<file path="src/rtl/alu_arbiter.sv">
// alu_arbiter: shares one combinational 32-bit ALU between NREQ requesters.
// Each operation is granted in IDLE, executed for one cycle in EXEC and held
// in RESP until the owner accepts the result.
// Optional build macro: ALU_ARB_FIXED_PRIO_EN selects fixed priority (lowest index wins)
// instead of round-robin arbitration.
module alu_arbiter #(
  parameter int unsigned NREQ = 2
) (
  input  logic                 clk,
  input  logic                 reset,
  input  logic [NREQ-1:0]      req_valid,
  output logic [NREQ-1:0]      req_ready,
  input  logic [32*NREQ-1:0]   req_a,
  input  logic [32*NREQ-1:0]   req_b,
  input  logic [4*NREQ-1:0]    req_ctrl,
  output logic [NREQ-1:0]      resp_valid,
  input  logic [NREQ-1:0]      resp_ready,
  output logic [31:0]          resp_res,
  output logic                 resp_zero,
  output logic [31:0]          alu_a,
  output logic [31:0]          alu_b,
  output logic [3:0]           alu_ctrl,
  input  logic [31:0]          alu_res,
  input  logic                 alu_zero
);

  localparam int unsigned PtrW = (NREQ > 1) ? $clog2(NREQ) : 1;

  typedef enum logic [1:0] {StIdle, StExec, StResp} state_e;

  state_e            state_q;
  logic [PtrW-1:0]   ptr_q;
  logic [PtrW-1:0]   owner_q;
  logic [31:0]       op_a_q;
  logic [31:0]       op_b_q;
  logic [3:0]        op_ctrl_q;
  logic [31:0]       res_q;
  logic              zero_q;

  logic [PtrW-1:0]   win;
  logic              win_found;
  logic [PtrW-1:0]   ptr_next;

  // Pick the first valid requester, searching upward from the base index with wrap.
  always_comb begin
    int unsigned idx;
    idx       = 0;
    win       = '0;
    win_found = 1'b0;
    for (int unsigned k = 0; k < NREQ; k++) begin
`ifdef ALU_ARB_FIXED_PRIO_EN
      idx = k;
`else
      idx = (32'(ptr_q) + k) % NREQ;
`endif
      if (!win_found && req_valid[idx]) begin
        win_found = 1'b1;
        win       = PtrW'(idx);
      end
    end
  end

  // Pointer moves just past the owner once its response is accepted.
  always_comb begin
`ifdef ALU_ARB_FIXED_PRIO_EN
    ptr_next = '0;
`else
    ptr_next = (owner_q == PtrW'(NREQ - 1)) ? '0 : owner_q + 1'b1;
`endif
  end

  // Grant is combinational; suppressed while reset is asserted.
  always_comb begin
    req_ready = '0;
    if (state_q == StIdle && win_found && !reset) begin
      req_ready[win] = 1'b1;
    end
  end

  // Response valid is a one-hot decode of the owner while in RESP.
  always_comb begin
    resp_valid = '0;
    if (state_q == StResp) begin
      resp_valid[owner_q] = 1'b1;
    end
  end

  assign alu_a     = op_a_q;
  assign alu_b     = op_b_q;
  assign alu_ctrl  = op_ctrl_q;
  assign resp_res  = res_q;
  assign resp_zero = zero_q;

  // FSM and datapath registers; operands only change on a grant.
  always_ff @(posedge clk) begin
    if (reset) begin
      state_q   <= StIdle;
      ptr_q     <= '0;
      owner_q   <= '0;
      op_a_q    <= '0;
      op_b_q    <= '0;
      op_ctrl_q <= '0;
      res_q     <= '0;
      zero_q    <= 1'b0;
    end else begin
      case (state_q)
        StIdle: begin
          if (win_found) begin
            op_a_q    <= req_a[32*win +: 32];
            op_b_q    <= req_b[32*win +: 32];
            op_ctrl_q <= req_ctrl[4*win +: 4];
            owner_q   <= win;
            state_q   <= StExec;
          end
        end
        StExec: begin
          res_q   <= alu_res;
          zero_q  <= alu_zero;
          state_q <= StResp;
        end
        StResp: begin
          if (resp_ready[owner_q]) begin
            ptr_q   <= ptr_next;
            state_q <= StIdle;
          end
        end
        default: state_q <= StIdle;
      endcase
    end
  end

endmodule

</file>
<file path="config.mk">
export PLATFORM = asap7
export DESIGN_NAME = alu_arbiter
export DESIGN_NICKNAME = d
export VERILOG_FILES = /design/src/rtl/alu_arbiter.sv
export SDC_FILE = /design/constraint.sdc
export NUM_CORES = 1
export LEC_CHECK = 0
export BUFFER_PORTS_ARGS = -buffer_cell BUFx2_ASAP7_75t_R
export CAP_MARGIN = 0
export CORE_AREA = 1 1 10.6 14.6
export CORNER = BC
export CTS_BUF_LIST = BUFx8_ASAP7_75t_R BUFx16f_ASAP7_75t_R
export DETAILED_ROUTE_END_ITERATION = 12
export DIE_AREA = 0 0 11.6 15.6
export GPL_ROUTABILITY_DRIVEN = 0
export GPL_TIMING_DRIVEN = 0
export HOLD_SLACK_MARGIN = 5.0
export PLACE_DENSITY_LB_ADDON = 0.12
export REMOVE_ABC_BUFFERS = 1
export SLEW_MARGIN = 20
export SYNTH_ARGS = -nofsm -noshare
export SYNTH_HDL_FRONTEND = slang
export SYNTH_SLANG_ARGS = --single-unit
</file>
<file path="constraint.sdc">
# times in ps, capacitances in fF
create_clock -name clk -period 290 [get_ports clk]
set_clock_uncertainty 5 [all_clocks]
set_input_delay 29 -clock clk [delete_from_list [all_inputs] [get_ports clk]]
set_output_delay 29 -clock clk [all_outputs]
set_load 3 [all_outputs]
</file>
==> metrics.md, run 1 <==
| Metric | Value |
|---|---|
| Outcome | finished clean |
| Area growth from synthesis to layout | 54.8% |
| Slew at the pin with the worst max-slew slack | 178 ps |
| Number of vias per cell after detailed routing | 6.61 |
| Post-placement setup slack | -26.8 ps |
| Count of final setup violators | 0 |
| Post-detailed-placement half-perimeter wirelength | 1.27 mm |
| Total grt overflow | 0 |
| Headroom to the max-slew limit | 44.4% |
| Leading cell types in the layout, fill and taps excluded | 426 x BUFx2_ASAP7_75t_R, 104 x INVx1_ASAP7_75t_R, 104 x DFFHQNx1_ASAP7_75t_R |
| TritonCTS clock tree | done |
| Ant diodes | 0 |
| Beginning of the worst register-to-register path | state_q[0] |
| Maxcap violations | 0 |
| Leakage power total | 0.0558 uW |
| Critical path capture point type | output pin |
| Largest stage delay, worst path | 61 ps |
| M4 layer usage reported by global route | 5.53% |
| Number of cells in the finished layout apart from fillers | 937 |
| Routed length per instance | 2.14 um |
| Seq/Total Area, Yosys | 50.0% |
| M3 global-route usage | 26.1% |
| Power density over the cells | 15800 nW/um^2 |
| Total clock sinks | 105 |
| Post-layout minimum cycle time | 281 ps |
| Setup Fix Bufs, Post-CTS | 0 |
| Count of state elements after synthesis | 105 |
| Biggest fanout along the worst timing path | 29 |
| Busiest grt layer | M3 |
| Root Buffer | BUFx8_ASAP7_75t_R |
| Num ports | 280 |
| CP Data Required Time | 256 ps |
| Final hold violation count | 0 |
| Synthesized area per cell | 0.143 um^2 |
| Dominant delay contributor by cell family on the critical path | simple AND/OR/NAND/NOR gates |
| Routing usage on M2 | 25.9% |
| Critical path startpoint category | flop |
| Number of different library cells in the post-synthesis netlist | 24 |
| Critical path arrival | 247 ps |
| Worst IR Drop VDD | 4700 uV |
| Chip height | 15.6 um |
| Unrepaired setup endpoints after global routing | no |
| Count of port buffers added during placement | 279 |
| Total length of routed wires | 2.00 mm |
| Final net count | 1007 |
| Worst min-delay path startpoint | req_b[33] |
| Area of the die | 181 um^2 |
| Origin of the worst setup path | ptr_q |
| Detailed-routing wirelength on M2 | 628 um |
| Width of the chip | 11.6 um |
| Post-route cell area | 94.9 um^2 |
| Path type of the worst min-delay path | in -> reg |
| Initial cell density of the core | 47.5% |
| Cell with the biggest individual delay on the critical path | AND4x2_ASAP7_75t_R |
| Num CTS Buffers | 9 |
| Clock network latency to the later pin of the worst-skew pair | 42 ps |
| Cells after synthesis | 429 |
| Peak Freq | 3550 MHz |
| Maximum number of buffers from clock root to sink | 2 |
| Core box area | 129 um^2 |
| Mapped cell area | 61.3 um^2 |
| Vias | 6195 |
| First-pass GRT wire length | 3.02 mm |
| Most common cell after layout, fill and taps aside | BUFx2_ASAP7_75t_R |
| Clock transition at the register clock pins on the worst setup and hold paths after CTS | 15 ps |
| Fraction of layout cells with a size suffix above 1 | 67.6% |
| Ordered list of cells on the worst path | AND2x4, NOR2x2, AND4x2, BUFx2 |
| Buffers & Inverters on Critical Path | 1 |
| Count of H-tree levels built during CTS | 3 |
| 1st-iter DRT viols | 194 |
| # placed instances | 771 |
| Setup WS post-layout | 8.52 ps |
| First-pass DRT Iterations | 4 |
| Largest net degree at the start of global routing | 70 |
| Area of placed instances | 81.4 um^2 |
| Final cycle utilization of the critical path | 97.1% |
| Setup Crit Path Kind | reg -> out |
| Count of synthesis-stage warnings from yosys | 1 |
| Max-slew violation count | 0 |
| Total length of routed M3 wires | 948 um |
| Total power after layout | 1500 uW |
| Vias in the first global route | 6074 |
| All-Layer GR Usage | 13.0% |
| Row Count | 50 |
| Final core utilization | 73.5% |
| DRC violations left | 0 |
| Post-route antenna net violation count | 0 |
| M4 WL post-DR | 276 um |
## sequential cells by signal, summed over array words and instances (netlist names)
register and count:
alu_a 32, alu_b 32, resp_res 32, alu_ctrl 4, state_q 2, owner_q 1, ptr_q 1, resp_zero 1
## worst register-to-register path: stages (launching register included)
cell and delay, ps:
DFFHQNx1_ASAP7_75t_R 63, INVx2_ASAP7_75t_R 52, NAND2x1_ASAP7_75t_R 102, OA211x2_ASAP7_75t_R 45
## synth_stat cells
| cell type | number | area (um^2) |
|---|---|---|
| BUFx4f_ASAP7_75t_R | 4 | 0.467 |
| INVx2_ASAP7_75t_R | 2 | 0.117 |
| OA211x2_ASAP7_75t_R | 33 | 3.85 |
| AND3x1_ASAP7_75t_R | 4 | 0.350 |
| OR3x1_ASAP7_75t_R | 2 | 0.175 |
| INVx1_ASAP7_75t_R | 104 | 4.55 |
| OR2x2_ASAP7_75t_R | 2 | 0.175 |
| AND2x2_ASAP7_75t_R | 1 | 0.0875 |
| AND4x1_ASAP7_75t_R | 1 | 0.102 |
| OA21x2_ASAP7_75t_R | 13 | 1.33 |
| AO21x1_ASAP7_75t_R | 48 | 4.20 |
| DFFHQNx1_ASAP7_75t_R | 105 | 30.6 |
| AO222x2_ASAP7_75t_R | 56 | 9.80 |
| BUFx2_ASAP7_75t_R | 26 | 1.90 |
| AO22x2_ASAP7_75t_R | 9 | 1.31 |
| AND2x4_ASAP7_75t_R | 1 | 0.146 |
| AND4x2_ASAP7_75t_R | 2 | 0.233 |
| NOR2x2_ASAP7_75t_R | 2 | 0.292 |
| BUFx6f_ASAP7_75t_R | 3 | 0.437 |
| BUFx3_ASAP7_75t_R | 4 | 0.350 |
| NAND2x1_ASAP7_75t_R | 1 | 0.0875 |
| INVx3_ASAP7_75t_R | 1 | 0.0729 |
| AOI21x1_ASAP7_75t_R | 2 | 0.233 |
| AO22x1_ASAP7_75t_R | 3 | 0.394 |
## power breakdown
| part | total (uW) | switching, uW | internal [uW] |
|---|---|---|---|
| Clock | 384 | 189 | 194 |
| Combinational | 456 | 213 | 243 |
| Sequential | 663 | 25.4 | 638 |
## layer usage
metal  up-vias  share of wire [%]
M1        2348                  -
M2        3098                 31
M4         160                 14
M6           0                  0
M7           -                  0
M3         587                 47
M5           2                7.3
## worst paths after layout
path	endpoint	slack, ps	cells after the start
max reg2reg	resp_res[31]	14	3
min	alu_b[1]	7	3
max	req_ready[1]	9	4
min reg2reg	alu_ctrl[0]	41	2
## final cells by class
cell class	count	area, um^2
Fill cell	613	34.2
Clock buffer	12	2.10
Tap cell	100	2.92
Clock inverter	4	0.306
Inverter	107	4.74
Timing Repair Buffer	426	31.1
Multi-Input combinational cell	183	23.1
Sequential cell	105	30.6
## through the flow
stage	setup TNS (ps)	hold slack, ps
final	0	7.33
after global routing	0	6.12
after CTS	0	5.78
after detailed placement	-1929	38.3
after global placement	-2029	38.2
after floorplan	0	18.7
## kinds of logic (layout without fill, tap and decap cells)
logic type / Yosys count / after routing / synth area share [%]
buffers and inverters: 144 / 549 / 12.9
AO/OA/AOI/OAI: 164 / 164 / 34.5
flip-flops: 105 / 105 / 50.0
AND/OR/NAND/NOR: 16 / 19 / 2.69
## what timing repair did
item | in CTS | in global routing
endpoints found under the hold margin | 91 | 0
resized for setup | 1 | 1
endpoints found under the setup margin | 91 | 55
hold buffers | 147 | 0
pin swaps | 2 | 1
gates cloned | 2 | 1
(Power assumes the default switching activity.)
==> inputs of run 2 (changes only) <==
==> config.mk (replaced) <==
export PLATFORM = asap7
export DESIGN_NAME = alu_arbiter
export DESIGN_NICKNAME = d
export VERILOG_FILES = /design/src/rtl/alu_arbiter.sv
export SDC_FILE = /design/constraint.sdc
export NUM_CORES = 1
export LEC_CHECK = 0
export CAP_MARGIN = 0
export CORE_AREA = 1 1 12 12.2
export CORNER = BC
export CTS_BUF_LIST = BUFx8_ASAP7_75t_R BUFx16f_ASAP7_75t_R
export DETAILED_ROUTE_END_ITERATION = 12
export DIE_AREA = 0 0 13 13.2
export DONT_BUFFER_PORTS = 1
export GPL_ROUTABILITY_DRIVEN = 0
export GPL_TIMING_DRIVEN = 0
export HOLD_SLACK_MARGIN = 5.0
export PLACE_DENSITY = 0.68
export REMOVE_ABC_BUFFERS = 1
export SLEW_MARGIN = 20
export SYNTH_ARGS = -nofsm -noshare
export SYNTH_HDL_FRONTEND = slang
export SYNTH_SLANG_ARGS = --single-unit
==> run 2 against run 1 <==
Register-to-register slack lost 4 ps. Die area shrank 5.2%. Power shrank 6.8%. Core utilization shrank 8.2 points. Largest cell class is now flip-flops and latches. Combinational power shrank 18%. Clock-buffer cell count shrank 1. Via count shrank 15%. Wire length shrank 16%. Final area shrank 16%. Clock power shrank 5.2%. Critical path depth grew 1. Sequential power is essentially flat.
==> metrics.md, run 2 (synthesis results as in run 1) <==
| Metric | Value |
|---|---|
| Outcome | finished clean (unchanged) |
| Unrepaired setup endpoints after global routing | no (unchanged) |
| Vias | 5251 (was 6195) |
| Row Count | 41 (was 50) |
| Initial cell density of the core | 50.5% (was 47.5%) |
| Leakage power total | 0.0461 uW (was 0.0558 uW) |
| Number of stages on the worst hold path | 2 (was 3) |
| Cell internal power dissipation | 1000 uW (was 1080 uW) |
| All-Layer GR Usage | 10.1% (was 13.0%) |
| Headroom to the max-slew limit | 37.5% (was 44.4%) |
| Critical path startpoint category | flop (unchanged) |
| Count of H-tree levels built during CTS | 3 (unchanged) |
| Maximum number of buffers from clock root to sink | 2 (unchanged) |
| Peak Freq | 3560 MHz (was 3550 MHz) |
| Largest net degree at the start of global routing | 70 (unchanged) |
| Total length of routed wires | 1.69 mm (was 2.00 mm) |
| Vias in the first global route | 4322 (was 6074) |
| Post-layout minimum cycle time | 281 ps (about the same) |
| Worst Reg2Reg Path Length in Cells | 5 (was 3) |
| Worst Hold Slack | 0.110 ps (was 7.33 ps) |
| Total power after layout | 1400 uW (was 1500 uW) |
| Setup Crit Path Kind | reg -> reg (was reg -> out) |
| Most common cell after layout, fill and taps aside | BUFx2_ASAP7_75t_R (unchanged) |
| Num CTS Buffers | 9 (unchanged) |
| Sequential share of power | 47.2% (was 44.1%) |
| Width of the chip | 13 um (was 11.6 um) |
| Post-detailed-placement half-perimeter wirelength | 990 um (was 1.27 mm) |
| Ant diodes | 0 (unchanged) |
| Total clock sinks | 105 (unchanged) |
| Path type of the worst min-delay path | in -> reg (unchanged) |
| Max-slew violation count | 0 (unchanged) |
| Fraction of power spent switching nets | 28.4% (about the same) |
| Chip height | 13.2 um (was 15.6 um) |
| Num ports | 280 (unchanged) |
| CP Data Required Time | 319 ps (was 256 ps) |
| Worst IR Drop VDD | 9750 uV (was 4700 uV) |
| Leading cell types in the layout, fill and taps excluded | 220 x BUFx2_ASAP7_75t_R, 105 x INVx1_ASAP7_75t_R, 104 x DFFHQNx1_ASAP7_75t_R (was 426 x BUFx2_ASAP7_75t_R, 104 x INVx1_ASAP7_75t_R, 104 x DFFHQNx1_ASAP7_75t_R) |
| Fraction of layout cells with a size suffix above 1 | 57.0% (was 67.6%) |
| Critical path capture point type | flop (was output pin) |
| Power density over the cells | 17700 nW/um^2 (was 15800 nW/um^2) |
| Slew at the pin with the worst max-slew slack | 200 ps (was 178 ps) |
| Count of port buffers added during placement | 0 (was 279) |
| Post-route antenna net violation count | 0 (unchanged) |
| Relative contribution of combinational cells to total power | 26.8% (was 30.3%) |
| Root Buffer | BUFx8_ASAP7_75t_R (unchanged) |
| Core box area | 121 um^2 (was 129 um^2) |
| Biggest fanout along the worst timing path | 58 (was 29) |
| Count of final setup violators | 0 (unchanged) |
| Clock transition at the register clock pins on the worst setup and hold paths after CTS | 15 ps (about the same) |
| Filler Cells Inserted | 516 (was 613) |
| DRC violations left | 0 (unchanged) |
| Clock network latency to the later pin of the worst-skew pair | 42 ps (about the same) |
| TritonCTS clock tree | done (unchanged) |
| First-pass GRT wire length | 2.21 mm (was 3.02 mm) |
| Maxcap violations | 0 (unchanged) |
| Area growth from synthesis to layout | 29.4% (was 54.8%) |
| Clock network power share | 26.0% (was 25.5%) |
| Area of the die | 172 um^2 (was 181 um^2) |
| Total grt overflow | 0 (unchanged) |
| P_sw | 398 uW (was 427 uW) |
| Final net count | 800 (was 1007) |
| First-pass DRT Iterations | 6 (was 4) |
| Number of vias per cell after detailed routing | 7.38 (was 6.61) |
| Final hold violation count | 0 (unchanged) |
| Critical path arrival | 309 ps (was 247 ps) |
| Routed length per instance | 2.37 um (was 2.14 um) |
| 1st-iter DRT viols | 136 (was 194) |
| Final cycle utilization of the critical path | 96.7% (was 97.1%) |
## run 2: layer usage
metal | part of all wire [%] | vias up | wire [um] | track usage [%]
M6 | 0 | 0 | 0 | 0
M2 | 29 | 2582 | 494 | 19.8
M1 | - | 1928 | - | -
M4 | 17 | 166 | 294 | 6.34
M7 | 0 | - | 0 | 0
M5 | 9.9 | 0 | 167 | 7.19
M3 | 43 | 575 | 729 | 17.4
## run 2: worst paths after layout
path	from	to	slack [ps]
setup reg to reg	ptr_q	alu_a[31]	9
hold / removal	req_b[6]	alu_b[6]	0.1
hold reg to reg	alu_ctrl[2]	alu_ctrl[2]	51
setup / recovery	ptr_q	alu_a[31]	9
## run 2: layout make-up
class                      count  area, um^2  area share [%]
sequential                   105        30.6            38.7
multi-input combinational    181        22.8            28.8
timing repair buffer         221        16.2            20.4
inverter                     107        4.74            5.98
tap                           82        2.39            3.02
clock buffer                  11        1.92            2.43
clock inverter                 5       0.554           0.699
## run 2: power groups by stage
stage	clock network (uW)	logic (uW)	registers, uW
after CTS	366	315	662
after global placement	0	267	679
final	364	376	660
after floorplan	0	243	677
after detailed placement	0	268	680
after global routing	381	388	663
## run 2: metrics by stage
step	setup slack (ps)	area, um^2	std cells	utilization, %	setup TNS, ps
2_1_floorplan	17.7	58.1	392	-	0
3_3_place_gp	-24.5	60.5	474	49.9	-1496
3_5_place_dp	-31.8	60.5	474	49.9	-1894
4_1_cts	0.945	70.4	591	58.0	0
5_1_grt	8.31	79.3	712	65.3	0
6_report	9.45	79.3	712	65.3	0
## run 2: critical path, stage by stage, from the launching register on
cell and delay (ps):
DFFHQNx1_ASAP7_75t_R 45, AND2x4_ASAP7_75t_R 26, NOR2x2_ASAP7_75t_R 22, AND4x2_ASAP7_75t_R 77, AO222x2_ASAP7_75t_R 44, BUFx2_ASAP7_75t_R 14
## run 2: what timing repair did
action,in CTS,in global routing
hold buffers,101,119
resized for setup,1,1
pin swaps,0,1
setup endpoints to repair,91,56
hold endpoints to repair,103,101
setup buffers,0,1
gates cloned,0,1
==> inputs of run 3 (changes only) <==
==> constraint.sdc (replaced) <==
# times in ps, capacitances in fF
create_clock -name clk -period 340 [get_ports clk]
set_clock_uncertainty 5 [all_clocks]
set_input_delay 34 -clock clk [delete_from_list [all_inputs] [get_ports clk]]
set_output_delay 34 -clock clk [all_outputs]
set_load 3 [all_outputs]
==> run 3 against run 2 <==
Global-route usage rose by 0.078 points. Worst hold slack improved by 5.7 ps. Final area fell by 2.8%. Sequential power fell by 14%. Critical path depth fell by 1. Die area did not move. Worst setup slack improved by 5.5 ps.
==> metrics.md, run 3 (synthesis results as in run 1) <==
| Metric | Value |
|---|---|
| Largest net degree at the start of global routing | 70 (unchanged) |
| Vias | 4955 (was 5251) |
| Clock network latency to the later pin of the worst-skew pair | 41 ps (was 42 ps) |
| # placed instances | 474 (unchanged) |
| Leakage power total | 0.0444 uW (was 0.0461 uW) |
| Filler Cells Inserted | 518 (was 516) |
| Worst IR Drop VDD | 7730 uV (was 9750 uV) |
| CP Data Required Time | 372 ps (was 319 ps) |
| Root Buffer | BUFx8_ASAP7_75t_R (unchanged) |
| Critical path startpoint category | flop (unchanged) |
| Critical path capture point type | flop (unchanged) |
| Final net count | 771 (was 800) |
| Num CTS Buffers | 9 (unchanged) |
| Setup WS post-layout | 14.9 ps (was 9.45 ps) |
| Setup Crit Path Kind | reg -> reg (unchanged) |
| Most common cell after layout, fill and taps aside | BUFx2_ASAP7_75t_R (unchanged) |
| Maximum number of buffers from clock root to sink | 2 (unchanged) |
| Ordered list of cells on the worst path | AND3x1, NOR2x2, AO222x2, BUFx2 (was AND2x4, NOR2x2, AND4x2, AO222x2, BUFx2) |
| Maxcap violations | 0 (unchanged) |
| Path type of the worst min-delay path | in -> reg (unchanged) |
| Biggest fanout along the worst timing path | 69 (was 58) |
| Cell with the biggest individual delay on the critical path | DFFHQNx2_ASAP7_75t_R (was AND4x2_ASAP7_75t_R) |
| Number of cells in the finished layout apart from fillers | 683 (was 712) |
| Post-route antenna net violation count | 0 (unchanged) |
| Row Count | 41 (unchanged) |
| Max-slew violation count | 0 (unchanged) |
| 1st-iter DRT viols | 160 (was 136) |
| First-pass GRT wire length | 2.23 mm (was 2.21 mm) |
| Width of the chip | 13 um (unchanged) |
| Post-detailed-placement half-perimeter wirelength | 990 um (unchanged) |
| DRC violations left | 0 (unchanged) |
| Ant diodes | 0 (unchanged) |
| Largest stage delay, worst path | 90 ps (was 77 ps) |
| Chip height | 13.2 um (unchanged) |
| Headroom to the max-slew limit | 18.7% (was 37.5%) |
| Final setup TNS | 0 ps (unchanged) |
| Combined flip-flop and latch cell area | 30.6 um^2 (about the same) |
| Total power after layout | 1180 uW (was 1400 uW) |
| Total clock sinks | 105 (unchanged) |
| Num ports | 280 (unchanged) |
| Power density over the cells | 15300 nW/um^2 (was 17700 nW/um^2) |
| Core box area | 121 um^2 (unchanged) |
| Slew at the pin with the worst max-slew slack | 260 ps (was 200 ps) |
| Post-placement setup slack | 18.2 ps (was -31.8 ps) |
| Final cycle utilization of the critical path | 95.6% (was 96.7%) |
| Count of port buffers added during placement | 0 (unchanged) |
| Vias in the first global route | 4336 (was 4322) |
| Unrepaired setup endpoints after global routing | no (unchanged) |
| Total grt overflow | 0 (unchanged) |
| Initial cell density of the core | 50.5% (unchanged) |
| Count of final setup violators | 0 (unchanged) |
| Clock transition at the register clock pins on the worst setup and hold paths after CTS | 15 ps (about the same) |
| TritonCTS clock tree | done (unchanged) |
| Number of vias per cell after detailed routing | 7.25 (was 7.38) |
| Final hold violation count | 0 (unchanged) |
| First-pass DRT Iterations | 4 (was 6) |
| Total length of routed wires | 1.63 mm (was 1.69 mm) |
| Routed length per instance | 2.38 um (was 2.37 um) |
| Final core utilization | 63.5% (was 65.3%) |
| Leading cell types in the layout, fill and taps excluded | 193 x BUFx2_ASAP7_75t_R, 105 x INVx1_ASAP7_75t_R, 104 x DFFHQNx1_ASAP7_75t_R (was 220 x BUFx2_ASAP7_75t_R, 105 x INVx1_ASAP7_75t_R, 104 x DFFHQNx1_ASAP7_75t_R) |
| Fraction of layout cells with a size suffix above 1 | 55.1% (was 57.0%) |
| Critical path arrival | 357 ps (was 309 ps) |
| All-Layer GR Usage | 10.2% (was 10.1%) |
| Multi-input gate area in the final layout | 22.8 um^2 (about the same) |
| Count of H-tree levels built during CTS | 3 (unchanged) |
| Area of the die | 172 um^2 (unchanged) |
| Area growth from synthesis to layout | 25.8% (was 29.4%) |
| Post-layout minimum cycle time | 325 ps (was 281 ps) |
| Setup Fix Bufs, Post-CTS | 0 (unchanged) |
| Outcome | finished clean (unchanged) |
| Peak Freq | 3080 MHz (was 3560 MHz) |
-- run 3: path summary, 6_finish.rpt --
path / from / slack (ps) / cells after the start / end
setup / recovery: state_q[1] / 15 / 4 / alu_b[25]
hold / removal: req_a[1] / 6 / 2 / alu_a[1]
setup reg to reg: state_q[1] / 15 / 4 / alu_b[25]
hold reg to reg: ptr_q / 49 / 2 / ptr_q
-- run 3: routing by layer --
metal  routed length [um]  part of all wire [%]  GRT usage [%]  vias up
M1                      -                     -              -     1869
M2                    471                    29           20.2     2404
M3                    693                    43           17.1      524
M4                    298                    18           6.51      158
M5                    161                   9.9           7.33        0
M6                      0                     0              0        0
M7                      0                     0              0        -
-- run 3: cell type report --
cell class,count,area share (%)
flip-flops and latches,105,39.7
multi-input cells,180,29.5
repair buffers,193,18.3
inverters,107,6.15
well taps,82,3.10
clock buffers,11,2.50
clock inverters,5,0.719
-- run 3: what timing repair did --
item,in CTS,in global routing
endpoints found under the hold margin,103,71
endpoints found under the setup margin,0,56
gates resized for setup,0,1
hold buffers,102,91
-- run 3: worst max-delay path, delay by kind of cell (launching register included) --
| kind | cells | cell delay (ps) |
|---|---|---|
| buffers and inverters | 1 | 16 |
| AOI/OAI and AO/OA | 1 | 69 |
| and+or+nand+nor | 2 | 74 |
| DFF | 1 | 90 |
-- run 3: power by group --
| part | total, uW | switching [uW] | internal [uW] |
|---|---|---|---|
| combinational | 302 | 156 | 146 |
| sequential | 565 | 20.6 | 544 |
| clock | 310 | 157 | 153 |
-- run 3: stage by stage --
step	hold WS, ps	cell area (um^2)
3_5_place_dp	24.8	60.5
3_3_place_gp	24.7	60.5
5_1_grt	4.23	77.1
4_1_cts	-6.54	70.4
6_report	5.79	77.1
2_1_floorplan	23.7	58.1
